`config.mk`:
```
export PLATFORM = asap7
export DESIGN_NAME = cla_word_sequencer
export DESIGN_NICKNAME = d
export VERILOG_FILES = /design/src/rtl/cla_pkg.sv /design/src/rtl/sumGenerator.sv /design/src/rtl/cla_word_sequencer.sv
export SDC_FILE = /design/constraint.sdc
export NUM_CORES = 1
export LEC_CHECK = 0
export ABC_AREA = 1
export ABC_CLOCK_PERIOD_IN_PS = 330
export BUFFER_PORTS_ARGS = -buffer_cell BUFx2_ASAP7_75t_R
export CORE_ASPECT_RATIO = 0.5
export CORE_MARGIN = 0.75
export CORE_UTILIZATION = 35
export CORNER = TC
export CTS_BUF_LIST = BUFx8_ASAP7_75t_R
export CTS_CLUSTER_DIAMETER = 10
export CTS_CLUSTER_SIZE = 20
export DETAILED_ROUTE_END_ITERATION = 16
export PLACE_DENSITY = 0.65
export SYNTH_ARGS = -nofsm -noshare
export SYNTH_HDL_FRONTEND = slang
export SYNTH_SLANG_ARGS = --single-unit
```
`constraint.sdc`:
```
# times in ps, capacitances in fF
create_clock -name clk -period 330 [get_ports clk]
set_input_delay 16.5 -clock clk [delete_from_list [all_inputs] [get_ports clk]]
set_output_delay 16.5 -clock clk [all_outputs]
set_load 1 [all_outputs]
```
`src/rtl/cla_pkg.sv`:
```
// rtl/cla_pkg.sv - shared types, constants and helpers for the CLA word sequencer
//
// Purpose : FSM state encoding, nibble width and the signed-overflow rule.
// Contents: state_t, NIBBLE_W, calc_ovf().

package cla_pkg;

    localparam int NIBBLE_W = 4;

    typedef enum logic [1:0] {
        IDLE = 2'd0,
        RUN  = 2'd1,
        DONE = 2'd2
    } state_t;

    // Overflow occurs when both addends share a sign and the result's sign
    // differs from it. For subtraction, b_msb is the sign of the inverted b.
    function automatic logic calc_ovf(input logic a_msb,
                                      input logic b_msb,
                                      input logic s_msb);
        return (a_msb == b_msb) && (s_msb != a_msb);
    endfunction

endpackage

```
`src/rtl/sumGenerator.sv`:
```
// rtl/sumGenerator.sv - 4-bit carry-lookahead adder
//
// Purpose: combinational nibble adder with lookahead carries.
// Ports  : A, B       - 4-bit addends
//          Cin        - carry in
//          sum        - 4-bit sum
//          Cout_final - carry out of bit 3

module sumGenerator (
    input  logic [3:0] A,
    input  logic [3:0] B,
    input  logic       Cin,
    output logic [3:0] sum,
    output logic       Cout_final
);

    logic [3:0] g;
    logic [3:0] p;
    logic [4:0] c;

    assign g = A & B;
    assign p = A ^ B;

    // Each carry is expanded directly from generate/propagate terms so no
    // carry depends on the previous carry's logic.
    assign c[0] = Cin;
    assign c[1] = g[0] | (p[0] & Cin);
    assign c[2] = g[1] | (p[1] & g[0]) | (p[1] & p[0] & Cin);
    assign c[3] = g[2] | (p[2] & g[1]) | (p[2] & p[1] & g[0])
                | (p[2] & p[1] & p[0] & Cin);
    assign c[4] = g[3] | (p[3] & g[2]) | (p[3] & p[2] & g[1])
                | (p[3] & p[2] & p[1] & g[0])
                | (p[3] & p[2] & p[1] & p[0] & Cin);

    assign sum        = p ^ c[3:0];
    assign Cout_final = c[4];

endmodule

```
`src/rtl/cla_word_sequencer.sv`:
```
// rtl/cla_word_sequencer.sv - multi-cycle WIDTH-bit add/sub over one 4-bit CLA
//
// Purpose: accepts an operand pair, feeds the CLA one nibble per clock
//          (LSB first) with a registered inter-nibble carry, then presents
//          sum, carry-out and signed overflow until consumed.
// Ports  : clk, rst (sync, active high)
//          in_valid/in_ready, a, b, cin, sub - operand handshake
//          out_valid/out_ready, sum, cout, ovf - result handshake

module cla_word_sequencer
    import cla_pkg::*;
#(
    parameter int WIDTH = 16
) (
    input  logic             clk,
    input  logic             rst,
    input  logic             in_valid,
    output logic             in_ready,
    input  logic [WIDTH-1:0] a,
    input  logic [WIDTH-1:0] b,
    input  logic             cin,
    input  logic             sub,
    output logic             out_valid,
    input  logic             out_ready,
    output logic [WIDTH-1:0] sum,
    output logic             cout,
    output logic             ovf
);

    localparam int NIBBLES = WIDTH / NIBBLE_W;
    localparam int CNT_W   = (NIBBLES > 1) ? $clog2(NIBBLES) : 1;
    localparam logic [CNT_W-1:0] LAST = CNT_W'(NIBBLES - 1);

    state_t state;
    state_t state_next;

    logic [WIDTH-1:0]    a_reg;
    logic [WIDTH-1:0]    b_reg;
    logic [WIDTH-1:0]    result;
    logic [WIDTH-1:0]    b_eff;
    logic                carry_reg;
    logic                a_msb;
    logic                beff_msb;
    logic [CNT_W-1:0]    cnt;
    logic [NIBBLE_W-1:0] cla_sum;
    logic                cla_cout;
    logic                accept;
    logic                step;

    // Subtraction is a + ~b + 1; the +1 arrives through the carry register.
    assign b_eff  = sub ? ~b : b;
    assign accept = (state == IDLE) && in_valid;
    assign step   = (state == RUN);

    sumGenerator u_cla (
        .A          (a_reg[NIBBLE_W-1:0]),
        .B          (b_reg[NIBBLE_W-1:0]),
        .Cin        (carry_reg),
        .sum        (cla_sum),
        .Cout_final (cla_cout)
    );

    always_ff @(posedge clk) begin
        if (rst) begin
            state <= IDLE;
        end else begin
            state <= state_next;
        end
    end

    always_comb begin
        state_next = state;
        in_ready   = 1'b0;
        out_valid  = 1'b0;
        case (state)
            IDLE: begin
                in_ready = 1'b1;
                if (in_valid) begin
                    state_next = RUN;
                end
            end
            RUN: begin
                if (cnt == LAST) begin
                    state_next = DONE;
                end
            end
            DONE: begin
                out_valid = 1'b1;
                if (out_ready) begin
                    state_next = IDLE;
                end
            end
            default: begin
                state_next = IDLE;
            end
        endcase
    end

    always_ff @(posedge clk) begin
        if (rst) begin
            a_reg     <= '0;
            b_reg     <= '0;
            result    <= '0;
            carry_reg <= 1'b0;
            a_msb     <= 1'b0;
            beff_msb  <= 1'b0;
            cnt       <= '0;
        end else if (accept) begin
            a_reg     <= a;
            b_reg     <= b_eff;
            carry_reg <= sub | cin;
            a_msb     <= a[WIDTH-1];
            beff_msb  <= b_eff[WIDTH-1];
            cnt       <= '0;
        end else if (step) begin
            // Nibbles enter at the top so after NIBBLES passes the first
            // nibble computed has been pushed down to bit 0.
            result    <= {cla_sum, result[WIDTH-1:NIBBLE_W]};
            carry_reg <= cla_cout;
            a_reg     <= a_reg >> NIBBLE_W;
            b_reg     <= b_reg >> NIBBLE_W;
            // Holds at LAST instead of wrapping; cleared on the next accept.
            if (cnt != LAST) begin
                cnt <= cnt + 1'b1;
            end
        end
    end

    assign sum  = result;
    assign cout = carry_reg;
    assign ovf  = calc_ovf(a_msb, beff_msb, result[WIDTH-1]);

endmodule
```
Yosys cells after proc, flatten, opt, wreduce, memory -nomap -nowiden --
Index checks and enable logic that the tools add are counted.
Cells by class: $lt $le $gt $ge 0, $add $sub $neg 1, bitwise logic cells 32, shift operators 0, reduce and logical (&&, ||, !) cells 8, $mul 0, div/mod/pow operators 0, muxes and demuxes 13, eq/ne operators 9
Operators with widths (count):
- $mux 16 | 5
- $and 1x1->1 | 16
- $not 16->16 | 1
- $or 1x1->1 | 11
- $xor 4x4->4 | 2
- $mux 2 | 3
- $ne 2x2->1 const B | 3
- $pmux 2 s3 | 1
- $and 4x4->4 | 1
- $eq 2x2->1 const B | 2
- $mux 1 | 4
- $reduce_and 2->1 | 2
- $reduce_and 3->1 | 1
- $add 2x1->2 const B | 1
- $eq 2x1->1 const B | 1
- $logic_and 1x1->1 | 2
- $logic_not 2->1 | 1
- $ne 2x1->1 const B | 1
- $reduce_bool 2->1 | 1
- $reduce_or 2->1 | 1
- $eq 1x1->1 | 1
- $ne 1x1->1 | 1
- $not 1->1 | 1
Word-level totals: memories 0, latch bits 0, bits in registers 55, input port bits 38, output and inout bits 20, word-level logic and storage cells 71, bits in writable memories 0, bits in read-only memories 0

Depth between registers and ports, before layout --
Gate-level depths: netlist of run 1.
depth after elaboration 8, mapped depth 7

Hierarchy --
From an unflattened synthesis of run 1, not the netlist that was laid out.
Second synthesis, totals: cells, all modules 352, area, all modules 45.971 sq um
Modules (own cells, without submodules):
- cla_word_sequencer | times used 1, seq. area each 16.038 sq um, area each 43.900 sq um, cells an instance 333
- sumGenerator | times used 1, seq. area each 0.000 sq um, area each 2.070 sq um, cells an instance 19

Least setup slack after synthesis of run 1 --
OpenSTA, ideal clock, no wires.
path type reg2reg, from reg carry_reg, in the netlist cout, to reg result[13], in the netlist sum[13], path slack 105.6 ps, period minus slack after synthesis 224.4 ps, library setup time 17.6 ps, data arrival time 206.8 ps, path buffers 0, data required time 312.4 ps, stages on the path, launching flop included 6, cells stage by stage DFFHQNx1 INVx1 FAx1 FAx1 OA21x2 OA21x2
Between the ends: word-level cells in the longest chain between the ends 3
RTL lines:
- start, declared | RTL line cla_word_sequencer.sv:41 | logic carry_reg;
- start signal, assigned | RTL line cla_word_sequencer.sv:111 | carry_reg <= sub | cin;
- start signal, assigned | RTL line cla_word_sequencer.sv:119 | carry_reg <= cla_cout;
- $and 1x1->1 | RTL line sumGenerator.sv:27 | assign c[1] = g[0] | (p[0] & Cin);
- $or 1x1->1 | RTL line sumGenerator.sv:27
- $xor 4x4->4 | RTL line sumGenerator.sv:35 | assign sum = p ^ c[3:0];
- net cla_sum[1] | RTL line cla_word_sequencer.sv:45 | logic [NIBBLE_W-1:0] cla_sum;
- end signal, assigned | RTL line cla_word_sequencer.sv:118 | result <= {cla_sum, result[WIDTH-1:NIBBLE_W]};
- end, declared | RTL line cla_word_sequencer.sv:39 | logic [WIDTH-1:0] result;
The timed path passes the listed nets, and every way through them passes these cells. A chain may end at the register's enable or synchronous reset.

Worst setup path in the final report of run 1 --
from reg state[0], to reg cnt[0]
Between the ends: word-level cells in the longest chain between the ends 3, elaborated cells between the ends (all ways) 5
RTL lines:
- start, declared | RTL line cla_word_sequencer.sv:34 | state_t state;
- start signal, assigned | RTL line cla_word_sequencer.sv:67 | state <= state_next;
- $logic_not 2->1 | RTL line cla_word_sequencer.sv:52 | assign accept = (state == IDLE) && in_valid;
- $logic_and 1x1->1 | RTL line cla_word_sequencer.sv:52
- $reduce_or 2->1 (no line)
- end signal, assigned | RTL line cla_word_sequencer.sv:124 | cnt <= cnt + 1'b1;
- end, declared | RTL line cla_word_sequencer.sv:44 | logic [CNT_W-1:0] cnt;
Parallel ways exist; a longest one is shown, timed or not.

==> metrics.txt, run 1 <==
outcome=complete, no violations; Crit path max-delay family=buffers and inverters; initial DRC count=35; Cells after DPL=392; Setup CP Type=register to register; unrepaired setup endpoints after global routing=no; pin count of the biggest net entering global routing=40; final core utilization=42.3%; post-CTS sizing=0; CP most frequent cell=OA21x2; Worst-path clk slew=20 ps; share of layout cells above drive strength 1=42.1%; # diodes=0; fillcell total=557; final worst-path cycle share=76.4%; die area=150 um2; initial core utilization=36.3%; grt total ovfl=0; H-tree Lvls=2; CTS tree=built; wire length on M4=48 um; Root Driver=BUFx8; Clock Tree Buf Depth=2; Hold Path Origin=a[15]; FMAX=3.97 GHz; Pwr per Cell Area=10700 nW/um2; CTS Sinks=55; IO Pins=58; Post-Synthesis Cells=298; worst hold path type=input pin to register; peak supply drop=0.00326 V; commonest non-fill, non-tap cell in the layout=BUFx2; Crit Path Max Fanout=39; Final Wtd Congestion=0.517; total number of vias=2712; Core Area=110 um2; worst setup path startpoint=state[0]$_SDFFE_PP0P_; gr usage total=6.15%; cts bufs inserted=5; clk_skew=3.53 ps; CP max stage delay=65 ps; Finished Layout Cells=415; Worst Max-Slew Pin Slew=192 ps; clock latency on the worst-skew pair=50 ps; Area Growth Syn to Fin=16.4%; startpoint class of the critical path=register; Detail Placement HPWL=518 um; synth unique cells=27; cell breakdown of the critical path=INVx1 -> NAND2x1 -> INVx2 -> BUFx3 -> OA21x2 -> OA21x2; R2R Path Start=state[0]$_SDFFE_PP0P_; Die Width=16.6 um; fin. max-slew vios=0; Synth Area per Inst=0.134 um2; drt pass-1 iters=3; Setup TNS=0 ps; Avg WL per Cell=1.72 um; Min Clock Period, post-route=252 ps; ANT nets after route=0; Post-route DRC=0; syn nets=338; P_leak=38.7 nW; CP Buf/Inv Count=3; most frequent cells in the layout=72 x BUFx2, 55 x DFFHQNx1, 44 x INVx1; drt total wl=713 um; Seq/Total Area, Yosys=40.2%; relative slew slack=40.1%; first-pass GRT wire length=1190 um; synthesis-stage register bit count=55; WP data required=369 ps; vias per inst=6.53; final hold violation count=0; row count=27; Setup crit end kind=register; Final setup viols=0; CP max stage cell=BUFx3; Final nets=400; IO Port Bufs=57; vias in the first global route=2783; Synthesis Warnings=1; WL M2=291 um; M3 WL=331 um; max_cap viols=0; Mapped Area=39.9 um2; critical path arrival=291 ps; Die Height=9.05 um
## Yosys cell counts, drive strengths merged
master,number,area share (%)
AND2,9,2.0
AND3,3,0.66
AO21,12,2.6
AO22,5,1.6
AOI21,25,7.3
AOI22,15,5.5
BUF,21,4.5
DFFHQN,55,40
FA,2,1.0
INV,46,5.2
NAND2,18,3.9
NOR2,10,2.3
OA21,36,9.2
OA211,2,0.59
OA22,1,0.37
OAI21,5,1.5
OAI22,9,3.3
OR2,1,0.22
OR3,7,1.5
XNOR2,11,4.4
XOR2,5,2.0
## area by class of cell
cell class                      instances  area (um2)  area share [%]
Clock inverter                          3       0.233           0.503
Clock buffer                            5       0.875            1.88
Sequential cell                        55        16.0            34.5
Timing Repair Buffer                   76        5.66            12.2
Inverter                               46        2.06            4.43
Multi-Input combinational cell        176        20.0            43.1
Tap cell                               54        1.57            3.39
## timing repair
action,4_1_cts,5_1_grt
hold buffers,15,0
setup buffers,0,0
endpoints found under the hold margin,15,0
## per-stage QoR
step           total power [mW]  instance area [um2]  setup WS, ps  hold WS [ps]
5_1_grt                   0.511                 46.4          67.7          2.26
2_1_floorplan             0.354                 39.9           106          22.8
3_3_place_gp              0.376                 44.2          84.0          41.6
3_5_place_dp              0.377                 44.2          77.0          41.8
6_report                  0.495                 46.4          77.9          2.46
4_1_cts                   0.498                 46.4          79.4          2.13
## report_power, final
| part | total (mW) | internal (mW) | switching [mW] |
|---|---|---|---|
| Clock | 0.123 | 0.0560 | 0.0669 |
| Sequential | 0.236 | 0.226 | 0.0105 |
| Combinational | 0.136 | 0.0627 | 0.0728 |
## worst reg2reg max path: cells and delay by family (launching register included)
family                 cells  stage delay (ps)
AO/OA/AOI/OAI              2               67
buffers and inverters      3              100
flip-flops                 1               58
AND/OR/NAND/NOR            1               16
## cell families (layout without fill, tap and decap cells)
| family | after synthesis | count (layout) | synth area share (%) |
|---|---|---|---|
| compound gates | 110 | 110 | 32.0 |
| xor+xnor | 16 | 16 | 6.44 |
| simple gates | 48 | 48 | 10.7 |
| flops | 55 | 55 | 40.2 |
| buf+inv | 67 | 130 | 9.65 |
| fa+ha+maj | 2 | 2 | 1.02 |
## layer usage
layer / GRT usage, % / up-vias / share of wire [%]
M5: 2.49 / 0 / 5.8
M7: 0 / - / 0
M2: 13.2 / 1440 / 41
M6: 0 / 0 / 0
M3: 12.5 / 126 / 46
M1: - / 1098 / -
M4: 1.78 / 48 / 6.7
## worst paths after layout
kind | cells after the start | endpoint | slack (ps)
worst min-delay path | 3 | a_msb$_SDFFE_PP0P_ | 2
worst min register to register | 1 | cnt[0]$_SDFFE_PP0P_ | 64
worst max-delay path | 6 | cnt[0]$_SDFFE_PP0P_ | 78
worst max register to register | 6 | cnt[0]$_SDFFE_PP0P_ | 78
No activity file was read; power rests on OpenSTA's default activity.
==> run 2: changes to the inputs <==
ABC_CLOCK_PERIOD_IN_PS = 230   (was 330)
PLACE_DENSITY = 0.67   (was 0.65)
clock period = 230 ps   (was 330 ps; I/O delays follow)
==> metrics.txt, run 2 (synthesis results as in run 1) <==
Area Growth Syn to Fin=24.8%; hold path endpoint=a_reg[3]$_SDFFE_PP0P_; commonest non-fill, non-tap cell in the layout=BUFx2; pin count of the biggest net entering global routing=40; Setup TNS=0 ps; relative slew slack=66.1%; Post-DP Area=45.6 um2; Setup CP Type=register to register; die area=150 um2; initial core utilization=36.3%; Worst-path clk slew=19 ps; final hold violation count=0; Final setup viols=0; IO Pins=58; initial DRC count=32; grt total ovfl=0; Reg2Reg Setup Slack=2 ps; FF-to-FF End=sum[15]$_SDFFE_PP0P_; startpoint class of the critical path=register; most frequent cells in the layout=88 x BUFx2, 55 x DFFHQNx1, 40 x INVx1; worst hold slack=1.28 ps; Avg WL per Cell=1.62 um; # diodes=0; Clock Tree Buf Depth=2; M4 track demand over resource=1.70%; worst hold path type=input pin to register; Tot Pwr=744 uW; ANT nets after route=0; CP max stage delay=60 ps; WP data required=268 ps; clock latency on the worst-skew pair=50 ps; IO Port Bufs=57; Pwr per Cell Area=15000 nW/um2; drt pass-1 iters=2; Final Wtd Congestion=0.539; Hold Path Origin=a[3]; Die Height=9.05 um; CP most frequent cell=AOI21x1; cell breakdown of the critical path=INVx2 -> FAx1 -> BUFx3 -> AOI21x1 -> OAI21x1 -> XNOR2x2 -> AOI21x1; clk_skew=2.80 ps; final worst-path cycle share=99.1%; Core Area=110 um2; CTS Sinks=55; total number of vias=2815; fin. max-slew vios=0; Worst Max-Slew Pin Slew=109 ps; FMAX=4.39 GHz; outcome=complete, no violations; unrepaired setup endpoints after global routing=yes; cts bufs inserted=5; vias in the first global route=2742; Crit path max-delay family=flip-flops; peak supply drop=0.00414 V; drt total wl=726 um; H-tree Lvls=2; Setup crit end kind=register; Finished Layout Cells=448; Die Width=16.6 um; critical path arrival=266 ps; hold path depth=4; Final nets=433; share of layout cells above drive strength 1=48.0%; gr usage total=5.97%; CP max stage cell=DFFHQNx1; M3 usage=11.8%; CTS tree=built; Worst R2R Path Depth=7; CP Buf/Inv Count=2; R2R Path Start=cout$_SDFFE_PP0P_; Cells after DPL=404; first-pass GRT wire length=1170 um; Post-route DRC=0; P_leak=43.3 nW; post-route cell area=49.8 um2; Min Clock Period, post-route=228 ps; GR peak layer=M2; Crit Path Max Fanout=2; row count=27; Root Driver=BUFx8; Detail Placement HPWL=499 um; GRT M2 Usage=13.4%; max_cap viols=0; vias per inst=6.28
==> run 2: per-stage QoR <==
stage	util, %	setup slack [ps]
after global routing	45.3	-5.57
after detailed placement	41.5	-7.72
after floorplan	-	5.56
final	45.3	2.13
after global placement	41.5	-3.10
after CTS	44.7	0.690
==> run 2: how the worst max path moves through the flow <==
| stage | cells past startpoint | slack [ps] | to | start |
|---|---|---|---|---|
| finish | 7 | 2 | sum[15]$_SDFFE_PP0P_ | cout$_SDFFE_PP0P_ |
| global route | 7 | -6 | sum[15]$_SDFFE_PP0P_ | cout$_SDFFE_PP0P_ |
| CTS | 7 | 0.7 | sum[15]$_SDFFE_PP0P_ | cout$_SDFFE_PP0P_ |
| detailed placement | 5 | -8 | b_reg[8]$_SDFFE_PP0P_ | state[1]$_SDFFE_PP0P_ |
| global placement | 4 | -3 | a_reg[14]$_SDFFE_PP0P_ | state[1]$_SDFFE_PP0P_ |
| floorplan | 5 | 6 | sum[13]$_SDFFE_PP0P_ | cout$_SDFFE_PP0P_ |
==> run 2: layer usage <==
layer	routed length [um]	part of all wire, %	vias up
M7	0	0	-
M6	0	0	0
M5	33	4.5	0
M4	43	5.9	49
M3	335	46	119
M2	313	43	1482
M1	-	-	1165
==> run 2: layout make-up <==
type / instances / area [um2]
multi-input cells: 177 / 20.1
fillers: 539 / 60.1
clock inverters: 2 / 0.131
repair buffers: 108 / 8.75
inverters: 46 / 2.13
clock buffers: 6 / 1.05
flip-flops and latches: 55 / 16.0
well taps: 54 / 1.57
==> run 2: worst register-to-register path, stage by stage (launching register included) <==
cell	delay [ps]
DFFHQNx1	60
INVx2	15
FAx1	36
BUFx3	29
AOI21x1	9
OAI21x1	19
XNOR2x2	38
AOI21x1	11
==> run 2: timing repair <==
action | in CTS | in global routing
gates resized for setup | 1 | 8
setup buffers | 1 | 2
hold buffers | 29 | 2
endpoints found under the setup margin | 15 | 10
pin swaps | 2 | 3
cloned | 1 | 1
endpoints found under the hold margin | 21 | 2
==> run 2: report_power, final <==
part / total (mW) / internal, mW / leakage, nW / switching (mW)
registers: 0.340 / 0.324 / 12.3 / 0.0152
logic: 0.220 / 0.110 / 29.4 / 0.110
clock network: 0.185 / 0.0920 / 1.56 / 0.0928
==> run 3: changes to the inputs <==
ABC_CLOCK_PERIOD_IN_PS = 290   (was 230)
GPL_TIMING_DRIVEN = 1   (was default)
PLACE_DENSITY = 0.65   (was 0.67)
RECOVER_POWER = 50   (was default)
clock period = 290 ps   (was 230 ps; I/O delays follow)
==> metrics.txt, run 3 (synthesis results as in run 1) <==
# diodes=0; Crit Path Max Fanout=19; total number of vias=2673; most frequent cells in the layout=73 x BUFx2, 55 x DFFHQNx1, 46 x INVx1; pin count of the biggest net entering global routing=40; Worst-path clk slew=17 ps; Area Growth Syn to Fin=16.5%; relative slew slack=52.8%; Clock Tree Buf Depth=2; Final nets=402; critical path arrival=310 ps; H-tree Lvls=2; IO Pins=58; initial core utilization=36.3%; Setup CP Type=register to register; Die Height=9.05 um; clk_skew=3.79 ps; Avg WL per Cell=1.71 um; Final Wtd Congestion=0.524; clock latency on the worst-skew pair=50 ps; share of layout cells above drive strength 1=41.7%; row count=27; area of the multi-input gates=20.0 um2; gr usage total=6.10%; commonest non-fill, non-tap cell in the layout=BUFx2; WP data required=337 ps; P_leak=38.6 nW; FMAX=3.80 GHz; drt total wl=711 um; worst hold path type=input pin to register; drt pass-1 iters=2; unrepaired setup endpoints after global routing=no; startpoint class of the critical path=register; final worst-path cycle share=90.6%; CTS Sinks=55; WL M2=303 um; Setup crit end kind=register; wire length on M4=47 um; Die Width=16.6 um; Detail Placement HPWL=524 um; outcome=complete, no violations; Post-CTS Setup Inserts=0; Core Area=110 um2; IO Port Bufs=57; Post-route DRC=0; ANT nets after route=0; grt total ovfl=0; final hold violation count=0; die area=150 um2; fin. max-slew vios=0; M3 WL=327 um; Final setup viols=0; Root Driver=BUFx8; Pwr per Cell Area=12000 nW/um2; CTS tree=built; initial DRC count=42; vias in the first global route=2690; cts bufs inserted=5; Tot Pwr=555 uW; Setup TNS=0 ps; vias per inst=6.43; register area=16.0 um2; Worst Max-Slew Pin Slew=151 ps; first-pass GRT wire length=1180 um; peak supply drop=0.00385 V; fillcell total=582; Min Clock Period, post-route=263 ps; max_cap viols=0
==> run 3: worst paths after layout <==
kind / from / to / slack [ps] / depth (start not counted)
setup / recovery: state[1]$_SDFFE_PP0P_ / b_reg[2]$_SDFFE_PP0P_ / 27 / 5
hold / removal: a[15] / a_reg[15]$_SDFFE_PP0P_ / 2 / 3
hold reg to reg: cnt[0]$_SDFFE_PP0P_ / cnt[0]$_SDFFE_PP0P_ / 65 / 1
setup reg to reg: state[1]$_SDFFE_PP0P_ / b_reg[2]$_SDFFE_PP0P_ / 27 / 5
==> run 3: timing repair <==
item / 4_1_cts / 5_1_grt
endpoints found under the hold margin: 15 / 0
hold buffers: 15 / 0
gates resized for setup: 0 / 0
==> run 3: worst max-delay path, cell delays in order, from the launching register on <==
cell	delay, ps
DFFHQNx1	66
AND3x1	54
NOR2x2	55
INVx3	40
NOR2x1	17
OA21x2	26
==> run 3: area by class of cell <==
type / count / share of cell area [%]
Multi-Input combinational cell: 176 / 43.0
Clock inverter: 2 / 0.251
Sequential cell: 55 / 34.5
Tap cell: 54 / 3.39
Clock buffer: 5 / 1.88
Inverter: 46 / 4.39
Timing Repair Buffer: 78 / 12.5
==> run 3: per-layer routing <==
| metal | track usage, % | vias to the layer above | share of wire (%) |
|---|---|---|---|
| M1 | - | 1101 | - |
| M2 | 13.7 | 1406 | 43 |
| M3 | 11.9 | 121 | 46 |
| M4 | 1.93 | 45 | 6.6 |
| M5 | 2.08 | 0 | 4.6 |
| M6 | 0 | 0 | 0 |
| M7 | 0 | - | 0 |
==> run 3: through the flow <==
stage | cell area, um2 | worst slack [ps] | instances | hold WS, ps | utilization (%)
4_1_cts | 46.5 | 26.4 | 416 | 1.54 | 42.4
5_1_grt | 46.5 | 16.1 | 416 | 0.670 | 42.3
6_report | 46.5 | 27.1 | 416 | 2.40 | 42.3
3_3_place_gp | 44.5 | 35.7 | 394 | 39.5 | 40.5
3_5_place_dp | 44.5 | 30.3 | 394 | 39.7 | 40.5
2_1_floorplan | 39.9 | 65.6 | 298 | 20.8 | -
==> run 3: power by group <==
part / internal [mW] / switching, mW / total (mW)
clock: 0.0613 / 0.0697 / 0.131
sequential: 0.257 / 0.0118 / 0.269
combinational: 0.0719 / 0.0831 / 0.155
